[config.mk]
export PLATFORM = ihp-sg13g2
export DESIGN_NAME = debounce_edge_detect
export DESIGN_NICKNAME = d
export VERILOG_FILES = /design/src/rtl/debounce_pkg.sv /design/src/rtl/sync_2ff.sv /design/src/rtl/debounce_edge_detect.sv
export SDC_FILE = /design/constraint.sdc
export NUM_CORES = 1
export LEC_CHECK = 0
export BUFFER_PORTS_ARGS = -buffer_cell sg13g2_buf_4
export CAP_MARGIN = 5
export CORE_AREA = 22 22 85 88
export CTS_CLUSTER_DIAMETER = 80
export DETAILED_ROUTE_END_ITERATION = 12
export DIE_AREA = 0 0 107 110
export GPL_TIMING_DRIVEN = 0
export PLACE_DENSITY_LB_ADDON = 0.15
export SKIP_LAST_GASP = 1
export SYNTH_ARGS = -nofsm -noshare
export SYNTH_HDL_FRONTEND = slang
export SYNTH_SLANG_ARGS = --single-unit
[constraint.sdc]
create_clock -name clk -period 1.2 [get_ports clk]
set_clock_uncertainty 0.2 [all_clocks]
set_input_delay 0.36 -clock clk [delete_from_list [all_inputs] [get_ports clk]]
set_output_delay 0.36 -clock clk [all_outputs]
set_load 0.005 [all_outputs]
[src/rtl/debounce_pkg.sv]
// Shared definitions for the debounce / edge-detect conditioning stage.
// State encoding, the FSM state type and the counter width helper.
package debounce_pkg;

    localparam logic [1:0] ST_STABLE_LO = 2'd0;
    localparam logic [1:0] ST_WAIT_HI   = 2'd1;
    localparam logic [1:0] ST_STABLE_HI = 2'd2;
    localparam logic [1:0] ST_WAIT_LO   = 2'd3;

    typedef enum logic [1:0] {
        STABLE_LO = ST_STABLE_LO,
        WAIT_HI   = ST_WAIT_HI,
        STABLE_HI = ST_STABLE_HI,
        WAIT_LO   = ST_WAIT_LO
    } state_e;

    // Counter must hold 0..stable_cycles without wrapping.
    function automatic int cnt_w(input int stable_cycles);
        return $clog2(stable_cycles + 1);
    endfunction

endpackage

[src/rtl/sync_2ff.sv]
// Two-flop synchroniser for a single asynchronous input bit.
// Reset loads both flops with RESET_LEVEL so no false edge appears at release.
module sync_2ff
    import debounce_pkg::*;
#(
    parameter logic RESET_LEVEL = 1'b0
) (
    input  logic clk,
    input  logic reset,
    input  logic d,
    output logic q
);

    logic sync1_q;
    logic sync2_q;

    // Shift the raw input through two flops to settle metastability.
    always_ff @(posedge clk or posedge reset) begin
        if (reset) begin
            sync1_q <= RESET_LEVEL;
            sync2_q <= RESET_LEVEL;
        end else begin
            sync1_q <= d;
            sync2_q <= sync1_q;
        end
    end

    assign q = sync2_q;

endmodule

[src/rtl/debounce_edge_detect.sv]
// Synchronise, debounce and edge-detect a bouncy asynchronous input.
// Optional fall-edge output is built when DEBOUNCE_FALL_EN is defined.
module debounce_edge_detect
    import debounce_pkg::*;
#(
    parameter int   STABLE_CYCLES = 4,
    parameter logic RESET_LEVEL   = 1'b0
) (
    input  logic clk,
    input  logic reset,
    input  logic din,
    output logic level,
    output logic rise
`ifdef DEBOUNCE_FALL_EN
    ,
    output logic fall
`endif
);

    localparam int CNT_W = cnt_w(STABLE_CYCLES);
    localparam logic [CNT_W-1:0] CNT_ONE  = CNT_W'(1);
    localparam logic [CNT_W-1:0] CNT_LAST = CNT_W'(STABLE_CYCLES - 1);
    localparam state_e RST_STATE = RESET_LEVEL ? STABLE_HI : STABLE_LO;

    logic             sync2;
    state_e           state_q, state_d;
    logic [CNT_W-1:0] cnt_q, cnt_d;
    logic             level_q, level_d;
    logic             rise_q, rise_d;

    sync_2ff #(
        .RESET_LEVEL(RESET_LEVEL)
    ) u_sync (
        .clk  (clk),
        .reset(reset),
        .d    (din),
        .q    (sync2)
    );

    // A new level is accepted only after STABLE_CYCLES matching samples.
    always_comb begin
        state_d = state_q;
        cnt_d   = cnt_q;
        level_d = level_q;
        unique case (state_q)
            STABLE_LO: begin
                if (sync2) begin
                    if (STABLE_CYCLES == 1) begin
                        state_d = STABLE_HI;
                        level_d = 1'b1;
                        cnt_d   = '0;
                    end else begin
                        state_d = WAIT_HI;
                        cnt_d   = CNT_ONE;
                    end
                end
            end
            WAIT_HI: begin
                if (!sync2) begin
                    state_d = STABLE_LO;
                    cnt_d   = '0;
                end else if (cnt_q == CNT_LAST) begin
                    state_d = STABLE_HI;
                    level_d = 1'b1;
                    cnt_d   = '0;
                end else begin
                    cnt_d = cnt_q + CNT_ONE;
                end
            end
            STABLE_HI: begin
                if (!sync2) begin
                    if (STABLE_CYCLES == 1) begin
                        state_d = STABLE_LO;
                        level_d = 1'b0;
                        cnt_d   = '0;
                    end else begin
                        state_d = WAIT_LO;
                        cnt_d   = CNT_ONE;
                    end
                end
            end
            WAIT_LO: begin
                if (sync2) begin
                    state_d = STABLE_HI;
                    cnt_d   = '0;
                end else if (cnt_q == CNT_LAST) begin
                    state_d = STABLE_LO;
                    level_d = 1'b0;
                    cnt_d   = '0;
                end else begin
                    cnt_d = cnt_q + CNT_ONE;
                end
            end
            default: begin
                state_d = RST_STATE;
                cnt_d   = '0;
            end
        endcase
    end

    // Edges are exactly the cycles where the accepted level changes.
    assign rise_d = ~level_q & level_d;

    // FSM, counter and output registers.
    always_ff @(posedge clk or posedge reset) begin
        if (reset) begin
            state_q <= RST_STATE;
            cnt_q   <= '0;
            level_q <= RESET_LEVEL;
            rise_q  <= 1'b0;
        end else begin
            state_q <= state_d;
            cnt_q   <= cnt_d;
            level_q <= level_d;
            rise_q  <= rise_d;
        end
    end

    assign level = level_q;
    assign rise  = rise_q;

`ifdef DEBOUNCE_FALL_EN
    logic fall_q;
    logic fall_d;

    assign fall_d = level_q & ~level_d;

    // Registered one-cycle pulse on an accepted 1->0 change.
    always_ff @(posedge clk or posedge reset) begin
        if (reset) begin
            fall_q <= 1'b0;
        end else begin
            fall_q <= fall_d;
        end
    end

    assign fall = fall_q;
`endif

endmodule
-- Yosys cells after proc, flatten, opt, wreduce, memory -nomap -nowiden
Cells that the tools add are included.
- register bits: 9
- input port bits: 3
- output and inout bits: 2
- logic and storage cells: 38
- $add $sub $neg: 1
- equal/unequal tests: 8
- multiplexer cells: 18
- bitwise operators: 2
- reduce and logical (&&, ||, !) cells: 3
- operators with widths (cell ; number):
    3-bit 2-to-1 mux ; 5
    2-bit 2-to-1 mux ; 6
    3-bit one-hot mux with 4 select lines ; 1
    2-bit one-hot mux with 4 select lines ; 1
    2-bit equality test (second input constant) ; 2
    1-bit 2-to-1 mux ; 4
    4-bit AND reduction ; 1
    3-bit by 1-bit adder with 3-bit output (second input constant) ; 1
    3-bit by 2-bit equality test with 1-bit output (second input constant) ; 1
    3-bit by 2-bit inequality test with 1-bit output (second input constant) ; 1
    3-bit inequality test (second input constant) ; 1
    2-bit by 1-bit equality test with 1-bit output (second input constant) ; 1
    2-bit logical NOT ; 1
    2-bit by 1-bit inequality test with 1-bit output (second input constant) ; 1
    2-bit inequality test (second input constant) ; 1
    1-bit one-hot mux with 2 select lines ; 1
    2-bit AND reduction ; 1
    1-bit AND ; 1
    1-bit NOT ; 1

-- Depth between registers and ports, before layout
Gate-level depths: netlist of run 1.
- depth after elaboration: 5
- mapped depth: 3
- depth with buffers taken out: 3

-- By module
Synthesis of run 1 repeated with hierarchy kept, for this count alone.
- cell total of the unflattened synthesis: 37
- area total of the unflattened synthesis: 702.2 µm²
- by module, submodules not included (module ; instances ; cells an instance ; area an instance (µm²) ; seq. area each (µm²)):
    debounce_edge_detect ; 1 ; 34 ; 596.9 ; 342.9
    sync_2ff ; 1 ; 3 ; 105.2 ; 98.0

-- Least setup slack after synthesis of run 1
OpenSTA, ideal clock, no wires.
- path type: flip-flop to flip-flop
- start: register state_q[0]
- end: register state_q[1]
- library setup time: 0.123 ns
- data arrival time: 0.656 ns
- data required time: 0.877 ns
- slack: 0.221 ns
- stages on the path, launching flop included: 4
- buffers on the path: 0
- period minus slack after synthesis: 0.979 ns
- path through: dfrbpq_1 -> nor2b_1 -> and2_1 -> mux2_2
- longest elaborated chain between the ends: 3
- elaborated cells on any way between the ends: 10
- classes of those cells: eq/ne: 7; mux: 1; reduce/logical: 2
- RTL lines (item ; RTL line ; RTL):
    start, declared ; debounce_edge_detect.sv:26 ; state_e state_q, state_d;
    start signal, assigned ; debounce_edge_detect.sv:112 ; state_q <= state_d;
    2-bit by 1-bit equality test with 1-bit output, or another cell as far along ; debounce_edge_detect.sv:45 ; unique case (state_q)
    3-bit inequality test (no source line), or another cell as far along ; -- ;
    4-bit AND reduction (no source line) ; -- ;
Parallel ways exist; a longest one is shown, timed or not.
A chain may end at the register's enable or synchronous reset.

-- Final worst setup path of run 1
- start: register u_sync.sync2_q, in the netlist u_sync.q
- end: register cnt_q[2]
- longest elaborated chain between the ends: 2
- elaborated cells on any way between the ends: 6
- classes of those cells: eq/ne: 2; mux: 3; reduce/logical: 1
- RTL lines (item ; RTL line ; RTL):
    start, declared ; sync_2ff.sv:15 ; logic sync2_q;
    start signal, assigned ; sync_2ff.sv:24 ; sync2_q <= sync1_q;
    3-bit 2-to-1 mux, or another cell as far along ; debounce_edge_detect.sv:83 ; if (sync2) begin
    3-bit one-hot mux with 4 select lines or 2-bit AND reduction (tied branches) ; -- ;
    end signal, assigned ; debounce_edge_detect.sv:113 ; cnt_q <= cnt_d;
    end, declared ; debounce_edge_detect.sv:27 ; logic [CNT_W-1:0] cnt_q, cnt_d;
Parallel ways exist; a longest one is shown, timed or not.

==> impl_metrics.toml, run 1 <==
[critical_path]
reg2reg_slack_ns = 0.11
cpMaxStageDelayCell = "xor2_1"
critPathLaunch = "u_sync.q"
crit_type = "reg2reg"
crit_arrival_ns = 0.94
cp-end-kind = "register"
path_cells = "xor2_1 -> and4_1 -> a21o_1"
regToRegEndpoint = "cnt_q[2]"
slowest_delay_ns = 0.28
cp-start-kind = "register"
crit_end = "cnt_q[2]"
r2r-start = "u_sync.q"
rr_worst_depth = 3
cp_max_fo = 7
cp.required_ns = 1.05

[layout]
layout_commonest_cell = "dfrbpq_1"
final_cell_mix = "9 x dfrbpq_1, 7 x inv_1, 4 x buf_4, 3 x nor2_1, 3 x buf_2"
drive_above_1_share = 0.196
area_delta_synth_final_pct = 13.8
diodes = 0
finalNetCount = 50

[timing]
rsz0062_at_grt = "false"
drv_fanout = 0
relSlewSlack = 0.889
hold_violations = 0
setup_viol = 0
tns_ns = 0
finalCritPeriodShare = 0.908
fmax_mhz = 918
worst_pin_slew_ns = 0.277
slew_viol_final = 0
min_period_ns = 1.09

[routing]
drc = 0
metal2_length_um = 537
wl_per_cell_um = 22.2
drt_iter0_drc = 14
drt-pass1-iter-count = 2
wl_metal3_um = 477
vias = 261
wirelength_um = 1020
routed-wl-metal4_um = 6
post_drt_via_cell_ratio = 5.67
ant_nets = 0

[global_route]
first_global_vias = 294
grt_usage = 0.0145
grt_pass1_wl_um = 1710
grt_overflow = 0
antenna_found_initial = 0
grt_max_degree = 9

[clock_network]
cts-root-buf = "buf_2"
cts-htree-levels = 1
cts_hold_buffers = 0
cts_tree = "built"
clk_latency_ns = 0.16
postCtsResizedCells = 0
cts_inserted_buffers = 3
clock-sinks = 9
postCtsSetupRepairBufs = 0
cts_max_path_buffers = 2
path_clk_slew_ns = 0.06

[placement]
dp_hpwl_um = 733
port_buffers = 4
place.gp.congestion = 0.453

[die]
rows = 17
die-area_sq_mm = 0.0118
pin_count = 5
taps = 0
start_util = 0.175
placeableCoreArea_sq_mm = 0.00404
die_x_um = 107
die_h_um = 110

[yosys]
synth_area_sq_um = 708
synth_top_cell_by_area = "dfrbpq_1"
syn_inst = 37
seq_area_frac_synth = 0.623
synth.avg_cell_area_sq_um = 19.1
synth_cell_type_count = 17
synth_area_leaders = "dfrbpq_1 62%, inv_1 4.6%, nand4_1 3.1%"
mappedNetlistNets = 40
ys_ff_latch = 9
ys_warn_count = 1
synth_top_area_share = 0.623

[flow_run]
drv_cap = 0

[min_path]
hold_path_class = "reg2reg"
worstHoldStart = "u_sync.sync1_q"

[power_and_ir_drop]
vdd_drop_max_mv = 4.17
p_leak_nw = 202
total_power_uw = 791
p_per_area_mw_per_mm2 = 981

[status]
outcome = "complete, no violations"
logic make-up (layout without fill, tap and decap cells):
family / Yosys count / in the layout / synth area share
buffers and inverters: 6 / 15 / 0.0462
AND/OR/NAND/NOR: 16 / 16 / 0.226
XOR/XNOR: 1 / 1 / 0.0205
multiplexers: 1 / 1 / 0.0282
flip-flops: 9 / 9 / 0.623
AO/OA/AOI/OAI: 4 / 4 / 0.0564
where the power goes:
group	internal [mW]	switching (mW)	total, mW
Sequential	0.486	0.0496	0.536
Clock	0.0523	0.0689	0.121
Combinational	0.0662	0.0672	0.133
Total	0.605	0.186	0.791
critical path: cells and delay by family, from the launching register on:
kind             cells  cell delay, ns
AO/OA/AOI/OAI        1            0.07
flip-flops           1            0.22
XOR/XNOR             1            0.28
AND/OR/NAND/NOR      1            0.22
synth_stat cells (all sizes together):
master and n:
and2 2, dfrbpq 9, nand3 2, a21oi 2
and4 1, a21o 1, nor2 3, nand2 1
and3 1, o21ai 1, nand3b 1, or3 1
mux2 1, nand4 2, inv 6, xor2 1
nor2b 2
metal layers:
metal   share of wire  GRT usage  vias to the layer above
Metal1              -          -                      148
Metal2           0.53     0.0335                      111
Metal3           0.47     0.0252                        2
Metal4         0.0059          0                        0
Metal5              0          0                        -
worst min-delay path by stage:
stage,slack [ns],endpoint,cells after the start
5_1_grt,0.01,u_sync.q,0
2_1_floorplan,-0.02,u_sync.q,0
3_5_place_dp,-0.02,u_sync.q,0
3_3_place_gp,-0.01,u_sync.q,0
6_report,0.006,u_sync.q,0
4_1_cts,0.009,u_sync.q,0
area by class of cell:
type                            instances  area [sq um]
Clock buffer                            3          27.2
Timing Repair Buffer                    5          65.3
Fill cell                             300          3240
Clock inverter                          1          5.44
Multi-Input combinational cell         22           234
Sequential cell                         9           441
Inverter                                6          32.7
state kept, by name, summed over array words and instances (netlist names):
register / flops
rise: 1
level: 1
u_sync.sync1_q: 1
u_sync.q: 1
cnt_q: 3
state_q: 2
through the flow:
stage	util	instances	hold WS (ns)	area (sq um)	setup slack [ns]
after floorplan	-	37	-0.0164	708	0.221
after global placement	0.189	41	-0.0149	766	0.0975
after detailed placement	0.191	42	-0.0158	773	0.111
after CTS	0.199	46	0.00937	806	0.102
after global routing	0.199	46	0.0141	806	0.0136
final	0.199	46	0.00552	806	0.110
No activity file was read; power rests on OpenSTA's default activity.
==> run 2, diff against run 1 <==
Settings changed: ABC_AREA from default to 1, MAX_ROUTING_LAYER from default to Metal4.
==> run 2 against run 1 <==
- die area stayed put
- synthesized cell count stayed put
- core utilization fell by 0.63 points
- critical path type is now reg2out
- highest routed layer is now Metal3
==> impl_metrics.toml, run 2 <==
[yosys]
ys_warn_count = 1
seq_area_frac_synth = 0.646
synth_top_area_share = 0.646
mappedNetlistNets = 40
yosys-top-cells-count = "9 x dfrbpq_1, 7 x nand2_1, 5 x nand3_1"
ys.flop_type = "dfrbpq_1"
syn_inst = 37
synth_cell_type_count = 13
synth_area_sq_um = 682
synth_most_common_cell = "dfrbpq_1"
synth_area_leaders = "dfrbpq_1 65%, nand2_1 7.4%, nand3_1 6.6%"
synth.avg_cell_area_sq_um = 18.4
ys_ff_latch = 9
synth_top_cell_by_area = "dfrbpq_1"

[global_route]
grt_max_degree = 9
grt_overflow = 0
antenna_found_initial = 0
grt_use_metal4 = 0
grt_usage = 0.0199
first_global_vias = 265
metal3_usage = 0.0264
grt-busiest-layer = "Metal2"
metal2_usage = 0.0315
grt_pass1_wl_um = 1590

[timing]
hold_violations = 0
relSlewSlack = 0.908
whs_ns = 0.00192
slew_viol_final = 0
tns_ns = 0
min_period_ns = 1.02
fmax_mhz = 982
rsz0062_at_grt = "false"
drv_fanout = 0
finalCritPeriodShare = 0.848
setup_viol = 0
worst_pin_slew_ns = 0.231

[clock_network]
cts-root-buf = "buf_2"
cts_inserted_buffers = 3
cts_max_path_buffers = 2
postCtsSetupRepairBufs = 0
clock-sinks = 9
clk_latency_ns = 0.16
cts_hold_buffers = 0
path_clk_slew_ns = 0.06
cts_tree = "built"
cts-htree-levels = 1
postCtsResizedCells = 0

[placement]
place.gp.congestion = 0.574
port_buffers = 4
dp_hpwl_um = 748
dp.cells = 42
place_area_sq_um = 748

[layout]
drive_above_1_share = 0.261
diodes = 0
num-fill-cells = 296
top_register = "cnt_q"
multiInputGateArea_sq_um = 218
layout_commonest_cell = "dfrbpq_1"
fin_cells = 46
finalNetCount = 50
area_delta_synth_final_pct = 14.4
final_cell_mix = "9 x dfrbpq_1, 7 x nand2_1, 5 x nand3_1, 4 x inv_1, 4 x buf_4"
seqCellArea_sq_um = 441
reg_top3 = "cnt_q: 3 flops, state_q: 2 flops"
design_area_sq_um = 780
largest_reg_flops = 3

[routing]
drt-pass1-iter-count = 2
ant_nets = 0
drc = 0
vias = 236
post_drt_via_cell_ratio = 5.13
wirelength_um = 980
drt_iter0_drc = 12
wl_per_cell_um = 21.3

[min_path]
hold_path_class = "reg2reg"

[die]
pin_count = 5
placeableCoreArea_sq_mm = 0.00404
start_util = 0.169
die_x_um = 107
die-area_sq_mm = 0.0118
rows = 17
taps = 0
die_h_um = 110

[critical_path]
crit_type = "reg2out"
critPathTopFamily = "flip-flops"
cp-start-kind = "register"
cpMaxStageDelayCell = "dfrbpq_1"
cp_max_fo = 3
cp.required_ns = 0.64
crit_buf_inv = 1
crit_arrival_ns = 0.46
slowest_delay_ns = 0.21
cp-end-kind = "output pin"
path_cells = "buf_4"

[status]
outcome = "complete, no violations"

[power_and_ir_drop]
p_leak_nw = 206
p_per_area_mw_per_mm2 = 1050
vdd_drop_max_mv = 9.85

[flow_run]
drv_cap = 0
-- run 2: changes by cell type after synthesis, moves of 2 or more --
| cell | change |
|---|---|
| nand3_1 | +3 |
| and2_1 | -2 |
| nor2b_1 | -2 |
| nand4_1 | -2 |
| inv_1 | -3 |
| nand2_1 | +6 |
| nand2_2 | +2 |
-- run 2: cell type report --
class / count / share of cell area
clock buffers: 3 / 0.0349
clock inverters: 1 / 0.00698
inverters: 4 / 0.0302
multi-input cells: 24 / 0.279
flip-flops and latches: 9 / 0.565
repair buffers: 5 / 0.0837
-- run 2: path summary, 6_finish.rpt --
| check | startpoint | end | slack [ns] | cells past startpoint |
|---|---|---|---|---|
| max | level | level | 0.18 | 1 |
| min | u_sync.sync1_q | u_sync.q | 0.002 | 0 |
| max reg2reg | cnt_q[0] | rise | 0.29 | 4 |
| min reg2reg | u_sync.sync1_q | u_sync.q | 0.002 | 0 |
| max in group asynchronous | reset | rise | 0.29 | 3 |
| min in group asynchronous | reset | state_q[0] | 0.21 | 2 |
-- run 2: routing by layer --
| metal | wire (um) | share of wire |
|---|---|---|
| Metal2 | 539 | 0.55 |
| Metal3 | 441 | 0.45 |
| Metal4 | 0 | 0 |
| Metal5 | 0 | 0 |
-- run 2: through the flow --
stage | setup WS [ns] | power, mW | util
floorplan | 0.328 | 0.655 | -
global placement | 0.171 | 0.710 | 0.183
detailed placement | 0.105 | 0.713 | 0.185
CTS | 0.166 | 0.835 | 0.193
global route | 0.143 | 0.872 | 0.193
finish | 0.182 | 0.819 | 0.193
-- run 2: power breakdown --
| group | switching, mW | internal, mW |
|---|---|---|
| Combinational | 0.0776 | 0.0726 |
| Clock | 0.0663 | 0.0522 |
| Sequential | 0.0407 | 0.509 |
-- run 2: cells by family (layout without fill, tap and decap cells) --
| family | count (synthesis) | in the layout | share of synthesized area |
|---|---|---|---|
| flops | 9 | 9 | 0.646 |
| simple gates | 19 | 19 | 0.237 |
| compound gates | 3 | 3 | 0.0399 |
| xor+xnor | 2 | 2 | 0.0426 |
| buf+inv | 4 | 13 | 0.0346 |
==> run 3, diff against run 2 <==
Clock period 1.2 ns to 0.9 ns, I/O delays scaled along.
==> run 3 against run 2 <==
- first-iteration DRC count rose by 42%
- cell count rose by 22%
- die area did not move
- register-to-register slack got worse by 0.25 ns
- sequential share of layout area fell by 5.4 points
- global-route usage rose by 0.075 points
- cell area rose by 13%
- power rose by 44%
- via count rose by 17%
==> impl_metrics.toml, run 3 (synthesis gave the netlist of run 2 again) <==
[clock_network]
clk_latency_ns = 0.16
cts_max_path_buffers = 2
clock-sinks = 9
cts-root-buf = "buf_2"
cts_inserted_buffers = 3
cts_tree = "built"
cts-htree-levels = 1
path_clk_slew_ns = 0.06

[die]
die_h_um = 110
taps = 0
pin_count = 5
die_x_um = 107
start_util = 0.169
die-area_sq_mm = 0.0118
rows = 17
placeableCoreArea_sq_mm = 0.00404

[routing]
ant_nets = 0
metal2_length_um = 580
wirelength_um = 1060
drt_iter0_drc = 17
post_drt_via_cell_ratio = 4.91
routed-wl-metal4_um = 12
vias = 275
wl_metal3_um = 469
drt-pass1-iter-count = 2
drc = 0
wl_per_cell_um = 19.0

[layout]
final_cell_mix = "10 x buf_1, 7 x nand2_1, 5 x nand3_1, 5 x dfrbpq_2"
finalNetCount = 60
reg_top3 = "cnt_q: 3 flops, state_q: 2 flops"
diodes = 0
largest_reg_flops = 3
area_delta_synth_final_pct = 29.0
layout_commonest_cell = "buf_1"
drive_above_1_share = 0.304
top_register = "cnt_q"

[status]
outcome = "complete, no violations"

[global_route]
grt_max_degree = 9
grt_usage = 0.0207
grt_overflow = 0
antenna_found_initial = 0
grt_pass1_wl_um = 1680
first_global_vias = 282

[timing]
slew_viol_final = 0
fmax_mhz = 1110
worst_pin_slew_ns = 0.234
rsz0062_at_grt = "true"
relSlewSlack = 0.907
worst_slack_ns = 0.000198
drv_fanout = 0
hold_violations = 0
setup_viol = 0
tns_ns = 0
finalCritPeriodShare = 1.00
min_period_ns = 0.900

[critical_path]
cp_max_fo = 2
path_cells = "buf_8"
cpMaxStageDelayCell = "dfrbpq_2"
cp-end-kind = "output pin"
worstSetupPathDepth = 1
rr_worst_depth = 5
cp-start-kind = "register"
critPathTopFamily = "flip-flops"
crit_arrival_ns = 0.43
crit_type = "reg2out"
slowest_delay_ns = 0.20
cp.required_ns = 0.43
crit_buf_inv = 1

[power_and_ir_drop]
p_per_area_mw_per_mm2 = 1340
vdd_drop_max_mv = 10.1
p_leak_nw = 200

[placement]
place.gp.congestion = 0.574
port_buffers = 4
place_worst_setup_slack_ns = -0.105
dp_hpwl_um = 748

[min_path]
hold_depth = 0
hold_path_class = "reg2reg"

[flow_run]
drv_cap = 0
## run 3: cell count changes in the layout (fill, tap and decap cells not counted)
cell / before / now
buf_8: 0 / 1
buf_1: 1 / 10
dlygate4sd3_1: 0 / 1
dfrbpq_1: 9 / 4
dfrbpq_2: 0 / 5
buf_4: 4 / 3
## run 3: path summary, 6_finish.rpt
check / from / end / slack (ns)
worst max-delay path: level / level / 0.0002
worst min-delay path: u_sync.sync1_q / u_sync.q / 0.002
worst max register to register: cnt_q[1] / state_q[1] / 0.04
worst min register to register: u_sync.sync1_q / u_sync.q / 0.002
max in group asynchronous: reset / rise / 0.08
min in group asynchronous: reset / state_q[0] / 0.12
## run 3: stage by stage
step	total power, mW	instance area (sq um)	cells	hold WS, ns	utilization
2_1_floorplan	0.873	682	37	-0.0164	-
3_3_place_gp	0.947	740	41	-0.0147	0.183
3_5_place_dp	0.950	748	42	-0.0137	0.185
4_1_cts	1.18	849	52	0.00302	0.210
5_1_grt	1.25	880	56	0.0102	0.218
6_report	1.18	880	56	0.00189	0.218
## run 3: repair_timing
item                                    in CTS  in global routing
gates resized for setup                      5                  1
hold endpoints to repair                     1                  0
hold buffers                                 1                  0
setup buffers                                5                  4
endpoints found under the setup margin       6                  8
pin swaps                                    3                  7
## run 3: report_power, final
group / internal [mW] / switching, mW
combinational: 0.153 / 0.127
sequential: 0.691 / 0.0521
clock: 0.0696 / 0.0889
total: 0.913 / 0.268
## run 3: layer usage
layer / global-route usage / vias up / part of all wire
Metal5: - / - / 0
Metal1: - / 161 / -
Metal3: 0.0271 / 4 / 0.44
Metal4: 0 / 0 / 0.011
Metal2: 0.0331 / 110 / 0.55
## run 3: cell type report
| type | instances | area, sq um |
|---|---|---|
| Inverter | 4 | 23.6 |
| Fill cell | 296 | 3160 |
| Timing Repair Buffer | 15 | 156 |
| Clock buffer | 3 | 27.2 |
| Sequential cell | 9 | 450 |
| Multi-Input combinational cell | 24 | 218 |
| Clock inverter | 1 | 5.44 |
